===== src/rtl/uart_mmio.sv =====
// Memory-mapped 8N1 UART with DATA/STATUS/DIV/CTRL registers on the Bridge slave bus.
// Level interrupt on received byte available.
module uart_mmio #(
    parameter int unsigned DIV_RESET = 217,
    parameter int unsigned DIV_MIN   = 4
) (
    input  logic        clk,
    input  logic        reset,
    input  logic [31:0] Addr,
    input  logic [3:0]  ByteEn,
    input  logic [31:0] Din,
    output logic [31:0] Dout,
    input  logic        uart_rxd,
    output logic        uart_txd,
    output logic        irq
);
    localparam logic [15:0] DIV_RST   = 16'(DIV_RESET);
    localparam logic [15:0] DIV_FLOOR = 16'(DIV_MIN);

    typedef enum logic [1:0] {TX_IDLE, TX_START, TX_DATA, TX_STOP} tx_state_t;
    typedef enum logic [1:0] {RX_IDLE, RX_START, RX_DATA, RX_STOP} rx_state_t;

    logic [1:0]  sel;
    logic        data_wr, status_wr, div_wr, ctrl_wr;
    logic [15:0] div_q, div_new;
    logic        rie;
    logic        rxv, ovr, ferr, txbusy;
    logic [7:0]  rx_byte;
    logic        unused_bits;

    assign sel       = Addr[3:2];
    assign data_wr   = (sel == 2'd0) && ByteEn[0];
    assign status_wr = (sel == 2'd1) && ByteEn[0];
    assign div_wr    = (sel == 2'd2) && (|ByteEn[1:0]);
    assign ctrl_wr   = (sel == 2'd3) && ByteEn[0];
    assign div_new   = {ByteEn[1] ? Din[15:8] : div_q[15:8],
                        ByteEn[0] ? Din[7:0]  : div_q[7:0]};
    assign unused_bits = ^{Addr[31:4], Addr[1:0], ByteEn[3:2], Din[31:16]};

    always_ff @(posedge clk) begin
        if (reset) begin
            div_q <= DIV_RST;
            rie   <= 1'b0;
        end else begin
            if (div_wr) div_q <= (div_new < DIV_FLOOR) ? DIV_FLOOR : div_new;
            if (ctrl_wr) rie <= Din[0];
        end
    end

    // Transmitter
    tx_state_t   tx_state, tx_next;
    logic [15:0] tx_cnt, tx_div;
    logic [7:0]  tx_shift;
    logic [2:0]  tx_bit;
    logic        tx_zero;

    assign tx_zero = (tx_cnt == '0);

    always_ff @(posedge clk) begin
        if (reset) tx_state <= TX_IDLE;
        else       tx_state <= tx_next;
    end

    always_comb begin
        tx_next = tx_state;
        case (tx_state)
            TX_IDLE:  if (data_wr) tx_next = TX_START;
            TX_START: if (tx_zero) tx_next = TX_DATA;
            TX_DATA:  if (tx_zero && tx_bit == 3'd7) tx_next = TX_STOP;
            TX_STOP:  if (tx_zero) tx_next = TX_IDLE;
            default:  tx_next = TX_IDLE;
        endcase
    end

    always_comb begin
        uart_txd = 1'b1;
        txbusy   = (tx_state != TX_IDLE);
        case (tx_state)
            TX_START: uart_txd = 1'b0;
            TX_DATA:  uart_txd = tx_shift[0];
            default:  uart_txd = 1'b1;
        endcase
    end

    always_ff @(posedge clk) begin
        if (reset) begin
            tx_cnt   <= '0;
            tx_div   <= DIV_RST;
            tx_shift <= '0;
            tx_bit   <= '0;
        end else if (tx_state == TX_IDLE) begin
            if (data_wr) begin
                tx_shift <= Din[7:0];
                tx_div   <= div_q;
                tx_cnt   <= div_q - 16'd1;
                tx_bit   <= '0;
            end
        end else if (tx_zero) begin
            tx_cnt <= tx_div - 16'd1;
            if (tx_state == TX_DATA) begin
                tx_shift <= {1'b0, tx_shift[7:1]};
                tx_bit   <= tx_bit + 3'd1;
            end
        end else begin
            tx_cnt <= tx_cnt - 16'd1;
        end
    end

    // Receiver
    rx_state_t   rx_state, rx_next;
    logic        rx_s1, rxs;
    logic [15:0] rx_cnt, rx_div;
    logic [7:0]  rx_shift;
    logic [2:0]  rx_bit;
    logic        rx_zero, stop_sample, rxv_clr;

    assign rx_zero     = (rx_cnt == '0);
    assign stop_sample = (rx_state == RX_STOP) && rx_zero;
    assign rxv_clr     = status_wr && Din[0];

    always_ff @(posedge clk) begin
        if (reset) begin
            rx_s1    <= 1'b1;
            rxs      <= 1'b1;
            rx_state <= RX_IDLE;
        end else begin
            rx_s1    <= uart_rxd;
            rxs      <= rx_s1;
            rx_state <= rx_next;
        end
    end

    always_comb begin
        rx_next = rx_state;
        case (rx_state)
            RX_IDLE:  if (!rxs) rx_next = RX_START;
            RX_START: if (rx_zero) rx_next = rxs ? RX_IDLE : RX_DATA;
            RX_DATA:  if (rx_zero && rx_bit == 3'd7) rx_next = RX_STOP;
            RX_STOP:  if (rx_zero) rx_next = RX_IDLE;
            default:  rx_next = RX_IDLE;
        endcase
    end

    always_ff @(posedge clk) begin
        if (reset) begin
            rx_cnt   <= '0;
            rx_div   <= DIV_RST;
            rx_shift <= '0;
            rx_bit   <= '0;
        end else begin
            case (rx_state)
                RX_IDLE: if (!rxs) begin
                    rx_div <= div_q;
                    rx_cnt <= (div_q >> 1) - 16'd1;
                    rx_bit <= '0;
                end
                RX_DATA: if (rx_zero) begin
                    rx_shift <= {rxs, rx_shift[7:1]};
                    rx_bit   <= rx_bit + 3'd1;
                    rx_cnt   <= rx_div - 16'd1;
                end else begin
                    rx_cnt <= rx_cnt - 16'd1;
                end
                default: if (rx_zero) rx_cnt <= rx_div - 16'd1;
                         else         rx_cnt <= rx_cnt - 16'd1;
            endcase
        end
    end

    // Status set on the stop sample is ordered after the software clear so the set wins.
    always_ff @(posedge clk) begin
        if (reset) begin
            rx_byte <= '0;
            rxv     <= 1'b0;
            ovr     <= 1'b0;
            ferr    <= 1'b0;
        end else begin
            if (rxv_clr) rxv <= 1'b0;
            if (status_wr && Din[2]) ovr  <= 1'b0;
            if (status_wr && Din[3]) ferr <= 1'b0;
            if (stop_sample) begin
                if (!rxs) begin
                    ferr <= 1'b1;
                end else if (!rxv || rxv_clr) begin
                    rx_byte <= rx_shift;
                    rxv     <= 1'b1;
                end else begin
                    ovr <= 1'b1;
                end
            end
        end
    end

    always_comb begin
        Dout = '0;
        case (sel)
            2'd0: Dout = {24'b0, rx_byte};
            2'd1: Dout = {28'b0, ferr, ovr, txbusy, rxv};
            2'd2: Dout = {16'b0, div_q};
            2'd3: Dout = {31'b0, rie};
            default: Dout = '0;
        endcase
    end

    assign irq = rie & rxv;
endmodule


===== config.mk =====
export PLATFORM = asap7
export DESIGN_NAME = uart_mmio
export DESIGN_NICKNAME = d
export VERILOG_FILES = /design/src/rtl/uart_mmio.sv
export SDC_FILE = /design/constraint.sdc
export NUM_CORES = 1
export LEC_CHECK = 0
export BUFFER_PORTS_ARGS = -buffer_cell BUFx2_ASAP7_75t_R
export CAP_MARGIN = 20
export CORE_MARGIN = 3
export CORE_UTILIZATION = 50
export CORNER = BC
export CTS_BUF_LIST = BUFx8_ASAP7_75t_R BUFx16f_ASAP7_75t_R
export CTS_CLUSTER_DIAMETER = 10
export DETAILED_ROUTE_END_ITERATION = 10
export PLACE_DENSITY = 0.87
export SLEW_MARGIN = 0
export SYNTH_ARGS = -nofsm -noshare
export SYNTH_HDL_FRONTEND = slang
export SYNTH_SLANG_ARGS = --single-unit

===== constraint.sdc =====
# times in ps, capacitances in fF
create_clock -name clk -period 220 [get_ports clk]
set_clock_uncertainty 5 [all_clocks]
set_input_delay 44 -clock clk [delete_from_list [all_inputs] [get_ports clk]]
set_output_delay 44 -clock clk [all_outputs]
set_load 2 [all_outputs]

# After elaboration in Yosys (flattened, before gate mapping)
# Index checks and enable logic that the tools add are counted.
# totals
reg_bits	120
word_cells	123
# op_classes
add_sub_neg	8
order_cmp	1
eq_ne	20
muxes	44
bitwise_logic	2
n_reduce_logical	30
# ops
operator	count
$pmux 32 s4	1
$mux 16	7
$sub 16x1->16 const B	5
$mux 8	6
$logic_not 16->1	2
$mux 2	9
$mux 3	6
$ne 2x2->1 const B	9
$lt 16x3->1 const B	1
$pmux 2 s4	2
$sub 15x1->16 const B	1
$eq 2x2->1 const B	6
$mux 1	11
$logic_and 1x1->1	10
$reduce_and 3->1	3
$reduce_and 4->1	2
$reduce_bool 2->1	4
$add 3x1->3 const B	2
$eq 2x1->1 const B	3
$eq 3x3->1 const B	2
$logic_not 2->1	3
$pmux 3 s2	1
$reduce_and 2->1	3
$pmux 1 s2	1
5 further kinds	5

# Longest topological paths before layout
# Gate-level depths: netlist of run 1.
# logic_depth
ltp_word	7
depth_mapped	10

# Worst setup path before layout of run 1
# OpenSTA, ideal clock, no wires.
# synth_timing
kind	register to register
startpoint	register tx_state[1]
endpoint	register tx_cnt[12]
t_arrival_ps	234.4
t_required_ps	200.2
path_slack_ps	-34.2
path_stages_with_launch	10
path_buffers	2
period_less_slack_ps	254.2
path_cell_list	DFFHQNx1 > BUFx4f > AO21x1 > OAI21x1 > OR4x1 > OR4x1 > BUFx6f > OR3x2 > XOR2x1 > AOI21x1
# synth_between
elab_chain_len	2
# synth_rtl
element	line_no	text
start: declaration	51	tx_state_t tx_state, tx_next;
start signal: assignment	61	else tx_state <= tx_next;
$logic_not 2->1 (*)	91	end else if (tx_state == TX_IDLE) begin
$ne 2x2->1 (no line) or $mux 16 (tied branches)	n/a	
end signal: assignment	95	tx_cnt <= div_q - 16'd1;
end signal: assignment	99	tx_cnt <= tx_div - 16'd1;
end signal: assignment	105	tx_cnt <= tx_cnt - 16'd1;
end: declaration	52	logic [15:0] tx_cnt, tx_div;
# Mark *: on every way between the ends. The rest lies on a longest branch, timed or not.
# A chain may end at the register's enable or synchronous reset.

# Final worst setup path of run 1
# layout_timing
startpoint	register tx_state[1]
endpoint	register tx_cnt[11]
# Same word-level chain as after synthesis.

==> metrics.md, run 1 <==
| Metric | Value |
|---|---|
| Row Count | 53 |
| Starting DRT DRC Count | 269 |
| Clk pin slew, worst setup/hold paths | 13 ps |
| P_sw | 875 µW |
| Pin count of the biggest net entering global routing | 51 |
| Final Slew Violations | 0 |
| Vias in the first global route | 8468 |
| Drt wl/cell | 2.35 µm |
| FFs w/ async S/R, synth | 0% |
| Vias | 9272 |
| Synth top area share | 32.2% |
| Crit end category | flop |
| Final Cycle Share | 114% |
| Final nets | 1146 |
| CTS H-tree depth | 4 |
| Main synth FF type | DFFHQNx1 |
| Total CTS buffers | 17 |
| Area after DPL | 125 µm² |
| Violated checks | setup timing |
| DRT Wirelength | 2810 µm |
| Initial core utilization | 51.7% |
| Mapped Avg Cell Area | 0.125 µm² |
| Antenna-violating nets left | 0 |
| Worst Max-Slew Pin Slew | 83.1 ps |
| Layout cell share with drive strength beyond 1 | 46.8% |
| Sequential power share | 31.5% |
| Cell area after synthesis | 109 µm² |
| Hold/Removal Path Class | in -> reg |
| Final GP Congestion | 0.576 |
| I/O Pins | 105 |
| CP Launch Type | flop |
| Total congestion overflow | 0 |
| Design area | 138 µm² |
| Worst vdd ir | 8.48 mV |
| Diode count | 0 |
| Pwr dens | 21100 nW/µm² |
| Final worst path period need | 251 ps |
| RSZ-0062 raised after global routing | yes |
| Pleak | 0.104 µW |
| CTS Buffer Depth | 2 |
| Crit path max fanout | 7 |
| Final hold violations | 0 |
| Power share of the combinational group | 24.9% |
| Die H | 20.7 µm |
| Most common cell after layout, fill and taps aside | BUFx3 |
| Routed wl M3 | 1380 µm |
| Total GRT Usage | 7.61% |
| Hold Slack | 2.74 ps |
| Dpl hpwl | 1920 µm |
| Clock power share | 43.6% |
| Vias per cell | 7.77 |
| Area grow syn2layout | 27.4% |
| M4 routed WL | 428 µm |
| Worst-Skew Late Latency | 62 ps |
| IO buf count | 40 |
| FMAX | 3980 MHz |
| Syn. warnings | 1 |
| Critical path type | reg -> reg |
| Core area | 210 µm² |
| Critical Path RT | 261 ps |
| Clk sinks | 120 |
| Internal power | 2040 µW |
| Drt pass-1 iters | 5 |
| Status | finished, violations left |
| Leading post-synthesis cells by cell area | DFFHQNx1, OA211x2, NAND2x1, AO21x1, BUFx2 |
| Max-Cap Viols | 0 |
| Clk root buf | BUFx8 |
| Die area | 430 µm² |
| Net Sw Frac | 30.1% |
| Worst setup margin | -31.5 ps |
| Endpoints failing setup | 67 |
| Most frequent cells in the layout | BUFx3, DFFHQNx1, NAND2x1 |
| Wl on M2 | 946 µm |
| Post-synth top area cell | DFFHQNx1 |
| Global-route wire length before repair | 4300 µm |
| Die Wd | 20.7 µm |
| Highest routed metal layer | M5 |
| DRC | 0 |
| Worst rel slew slack | 74.0% |
| Post-synthesis sequential area ratio | 32.2% |
| Worst Path Arrival | 293 ps |
| Register bit count reported by yosys | 120 |
| Gate Count Post-Synth | 872 |
| CTS tree | built |
| Distinct cells, synth | 47 |
==> what timing repair did <==
action                     CTS  global route
setup endpoints to repair   69            76
hold buffers                 3             3
cloned                       2             0
resized for setup           51            19
pin swaps                   48            37
setup buffers               24            15
hold endpoints to repair     3             3
==> per-layer routing <==
layer / track usage [%] / up-vias
M1: - / 3455
M2: 17.0 / 4899
M3: 15.1 / 838
M4: 3.16 / 80
M5: 1.66 / 0
M6: 0 / 0
M7: 0 / -
==> synthesized netlist by cell type (all sizes together), types with 8 or more instances <==
master and count:
DFFHQN 120, AND5 11, AO21 69, BUF 86, AND2 43, XNOR2 8, NOR2 39, OAI21 13
OA211 80, AOI211 11, INV 66, AND3 29, OA21 20, NAND2 108, AND4 18, OR2 10
OR3 35, AOI21 35, OR4 13
==> power by group through the flow <==
stage	sequential (µW)	combinational (µW)	clock [µW]
floorplan	941	472	0
global placement	939	636	0
detailed placement	940	642	0
CTS	918	691	1270
global route	919	744	1300
finish	918	724	1270
==> cells by family after synthesis <==
logic type,Yosys count,synth area share [%]
DFF,120,32.2
and+or+nand+nor,316,27.2
AOI/OAI and AO/OA,268,29.3
buffers and inverters,152,9.02
other,1,0.0403
xor gates and xnor gates,15,2.24
==> worst paths after layout <==
path | to | slack (ps) | depth (start not counted) | start
worst max register to register | tx_cnt[11]$_SDFFE_PP0P_ | -31 | 8 | tx_state[1]$_SDFFE_PP0P_
worst max-delay path | tx_cnt[11]$_SDFFE_PP0P_ | -31 | 8 | tx_state[1]$_SDFFE_PP0P_
worst min-delay path | ferr$_SDFF_PP0_ | 3 | 3 | Din[3]
worst min register to register | rxs$_SDFF_PP1_ | 28 | 1 | rx_s1$_SDFF_PP1_
==> stage by stage <==
step / util [%] / setup WS (ps) / cells / power (µW) / setup TNS (ps)
global route: 65.8 / -36.4 / 1194 / 2970 / -1185
floorplan: - / -27.1 / 887 / 1410 / -432
detailed placement: 59.3 / -37.1 / 1118 / 1580 / -1293
finish: 65.8 / -31.5 / 1194 / 2910 / -911
global placement: 59.3 / -35.1 / 1118 / 1570 / -1170
CTS: 64.9 / -28.4 / 1178 / 2870 / -621
==> cell type report <==
| cell class | instances | area [µm²] |
|---|---|---|
| fillers | 832 | 71.9 |
| multi-input cells | 600 | 65.1 |
| flip-flops and latches | 120 | 35.1 |
| repair buffers | 254 | 24.0 |
| clock buffers | 18 | 5.63 |
| well taps | 106 | 3.09 |
| inverters | 66 | 2.97 |
| clock inverters | 14 | 1.82 |
| tie cells | 16 | 0.700 |
==> registers in the layout, indices dropped and copies added (netlist names), 8 cells and up <==
register and count:
div_q 16, rx_cnt 16, rx_div 16, tx_cnt 16, tx_div 16, rx_byte 8, rx_shift 8, tx_shift 8
==> critical path, cell delays in order, from the launching register on <==
cell	delay, ps
DFFHQNx2	54
BUFx6f	21
AND2x4	15
AO21x1	18
OR4x1	26
OR4x2	39
OR3x2	31
AND3x1	14
AOI211x1	10
Note: power is estimated with default switching activity, not from simulation.
==> run 2: changes to the inputs <==
--- a/constraint.sdc
+++ b/constraint.sdc
@@ -5,2 +5,2 @@
 set_output_delay 44 -clock clk [all_outputs]
-set_load 2 [all_outputs]
+set_load 5 [all_outputs]
==> run 2 against run 1 <==
Effect of this change: the run still ends with setup timing unresolved; worst setup slack worse by 8.8 ps; cell area rose by 0.62%; wire length increased by 2.5%; critical path depth grew 2; hold slack got worse by 0.38 ps; critical path type unchanged; register-to-register slack worse by 9 ps; flip-flop and latch count unchanged; core utilization is 0.41 points higher.
==> metrics.md, run 2 (synthesis results as in run 1) <==
| Metric | Value |
|---|---|
| Endpoints failing setup | 60 (-10%) |
| Area grow syn2layout | 28.2% |
| P_sw | 887 µW (+1.3%) |
| Worst Max-Slew Pin Slew | 70.6 ps (-12.5 ps) |
| Crit-path max cell delay | 54 ps (about the same) |
| Power share of the combinational group | 24.3% (-0.6 points) |
| Pwr dens | 21600 nW/µm² (+2.8%) |
| Net Sw Frac | 29.4% (-0.62 points) |
| DRT Wirelength | 2880 µm (+2.5%) |
| Core area | 210 µm² (unchanged) |
| Final nets | 1147 (+0.087%) |
| Final Cycle Share | 118% (+4.0 points) |
| CTS H-tree depth | 4 (unchanged) |
| Die H | 20.7 µm (unchanged) |
| Worst vdd ir | 8.26 mV (-2.5%) |
| M4 routed WL | 444 µm (+3.7%) |
| Pin count of the biggest net entering global routing | 46 (-9.8%) |
| Pleak | 0.105 µW (+0.85%) |
| DRC | 0 (unchanged) |
| Worst Path Arrival | 309 ps (+16 ps) |
| Vias | 9294 (+0.24%) |
| Diode count | 0 (unchanged) |
| Routed wl M3 | 1430 µm (+3.3%) |
| Global-route wire length before repair | 4350 µm (+1.2%) |
| Initial core utilization | 51.7% (unchanged) |
| Clk pin slew, worst setup/hold paths | 12 ps (about the same) |
| Fillers | 872 (+4.8%) |
| Final std cells w/o fill | 1195 (+0.084%) |
| Final Slew Violations | 0 (unchanged) |
| Worst rel slew slack | 77.9% (+3.9 points) |
| Final hold violations | 0 (unchanged) |
| Wl on M2 | 956 µm (+1.1%) |
| Dpl hpwl | 1930 µm (+0.54%) |
| CP Launch Type | flop |
| R2R Setup Slk | -40 ps (-9 ps) |
| Final GP Congestion | 0.591 (+2.6%) |
| R2R Path End | tx_cnt[7]$_SDFFE_PP0P_ |
| Hold Path End | div_q[8]$_SDFFE_PP0P_ |
| Most common cell on crit path | BUFx6f |
| Critical Path RT | 268 ps (+7 ps) |
| Drt pass-1 iters | 4 (-1) |
| CP cell instances | BUFx6f > AO21x1 > OAI21x1 > OR4x1 > BUFx3 > OR3x2 > BUFx6f > NOR2x2 > XNOR2x2 > OA211x2 |
| FMAX | 3840 MHz (-3.4%) |
| R2R cell count | 10 (+2) |
| Min-delay src | Din[8] |
| Layout cell share with drive strength beyond 1 | 46.5% (-0.32 points) |
| Inst Count DP | 1114 (-0.36%) |
| Clock power share | 45.2% (+1.6 points) |
| Clk sinks | 120 (unchanged) |
| Vias per cell | 7.78 (+0.15%) |
| Total CTS buffers | 17 (unchanged) |
| Antenna-violating nets left | 0 (unchanged) |
| I/O Pins | 105 (unchanged) |
| CP delay by family, top | simple AND/OR/NAND/NOR gates |
| CTS tree | built |
| Design area | 139 µm² (+0.62%) |
| Vias in the first global route | 8370 (-1.2%) |
| CTS Buffer Depth | 2 (unchanged) |
| IO buf count | 40 (unchanged) |
| Total congestion overflow | 0 (unchanged) |
| Internal power | 2130 µW (+4.4%) |
| Die area | 430 µm² (unchanged) |
| Violated checks | setup timing |
| Most common cell after layout, fill and taps aside | BUFx3 |
| Crit path max fanout | 6 (-1) |
| Final worst path period need | 260 ps (+8.83 ps) |
| Total GRT Usage | 7.74% (+0.13 points) |
| Post-layout util | 66.2% (+0.41 points) |
| Area after DPL | 124 µm² (-0.28%) |
| Sequential power share | 30.5% (-1.0 points) |
| Row Count | 53 (unchanged) |
| Max-Cap Viols | 0 (unchanged) |
| Worst-Skew Late Latency | 63 ps (about the same) |
| Hold Crit Depth | 2 (-1) |
| Status | finished, violations left |
| Crit end category | flop |
| Slowest-stage cell, CP | DFFHQNx2 |
| FF-to-FF Start | tx_state[1]$_SDFFE_PP0P_ |
| Worst path bufs/invs | 3 (+2) |
| Hold/Removal Path Class | in -> reg |
| Starting DRT DRC Count | 222 (-17%) |
| Die Wd | 20.7 µm (unchanged) |
| RSZ-0062 raised after global routing | yes |
| Most frequent cells in the layout | BUFx3, DFFHQNx1, NAND2x1 |
| Worst setup margin | -40.3 ps (-8.83 ps) |
| Clk root buf | BUFx8 |
| Critical path type | reg -> reg |
| Drt wl/cell | 2.41 µm (+2.4%) |
[run 2: changes by cell type in the layout (fill, tap and decap cells not counted), moves of 3 or more]
cell	previous run	this run
INVx3	5	1
INVx5	3	6
BUFx2	39	33
BUFx6f	36	33
BUFx3	177	184
[run 2: metrics by stage]
| step | TNS (ps) | setup slack [ps] | total power (µW) | hold WS (ps) |
|---|---|---|---|---|
| after floorplan | -432 | -27.1 | 1430 | 25.4 |
| after global placement | -950 | -32.4 | 1590 | 25.7 |
| after detailed placement | -1070 | -34.6 | 1590 | 25.9 |
| after CTS | -563 | -28.1 | 2980 | 0.502 |
| after global routing | -1243 | -43.2 | 3060 | 0.276 |
| final | -1067 | -40.3 | 3010 | 2.36 |
[run 2: area by class of cell]
type	instances	area [µm²]	share of cell area, %
Sequential cell	120	35.1	25.2
Tap cell	106	3.09	2.22
Tie cell	16	0.700	0.503
Timing Repair Buffer	254	24.2	17.4
Clock inverter	11	1.59	1.14
Clock buffer	21	6.44	4.63
Multi-Input combinational cell	601	65.1	46.8
Inverter	66	2.96	2.13
[run 2: worst max-delay path by stage]
stage	from	endpoint	cells after the start
after floorplan	tx_cnt[11]$_SDFFE_PP0P_	tx_cnt[12]$_SDFFE_PP0P_	9
after global placement	tx_state[1]$_SDFFE_PP0P_	tx_cnt[13]$_SDFFE_PP0P_	9
after detailed placement	tx_state[1]$_SDFFE_PP0P_	tx_cnt[13]$_SDFFE_PP0P_	9
after CTS	tx_state[1]$_SDFFE_PP0P_	tx_cnt[7]$_SDFFE_PP0P_	10
after global routing	tx_state[1]$_SDFFE_PP0P_	tx_cnt[7]$_SDFFE_PP0P_	10
final	tx_state[1]$_SDFFE_PP0P_	tx_cnt[7]$_SDFFE_PP0P_	10
[run 2: worst reg2reg max path, delay by kind of cell, from the launching register on]
kind	cells	stage delay (ps)
xor+xnor	1	24
compound gates	3	52
buf+inv	3	52
simple gates	3	63
flops	1	54
[run 2: layer usage]
layer / global-route usage (%) / up-vias / share of wire (%)
M1: - / 3459 / -
M2: 16.9 / 4973 / 33
M3: 15.8 / 810 / 50
M4: 3.13 / 52 / 15
M5: 1.61 / 0 / 1.8
M6: 0 / 0 / 0
M7: 0 / - / 0
[run 2: power by group through the flow]
stage	clock [µW]	sequential (µW)	combinational (µW)
floorplan	0	941	484
global placement	0	940	646
detailed placement	0	940	654
CTS	1360	918	705
global route	1390	919	752
finish	1360	918	733
[run 2: repair_timing]
| item | CTS | global route |
|---|---|---|
| gates cloned | 2 | 1 |
| setup buffers | 33 | 13 |
| hold buffers | 1 | 1 |
| pin swaps | 41 | 26 |
| hold endpoints to repair | 1 | 1 |
| resized for setup | 44 | 20 |
| setup endpoints to repair | 70 | 86 |
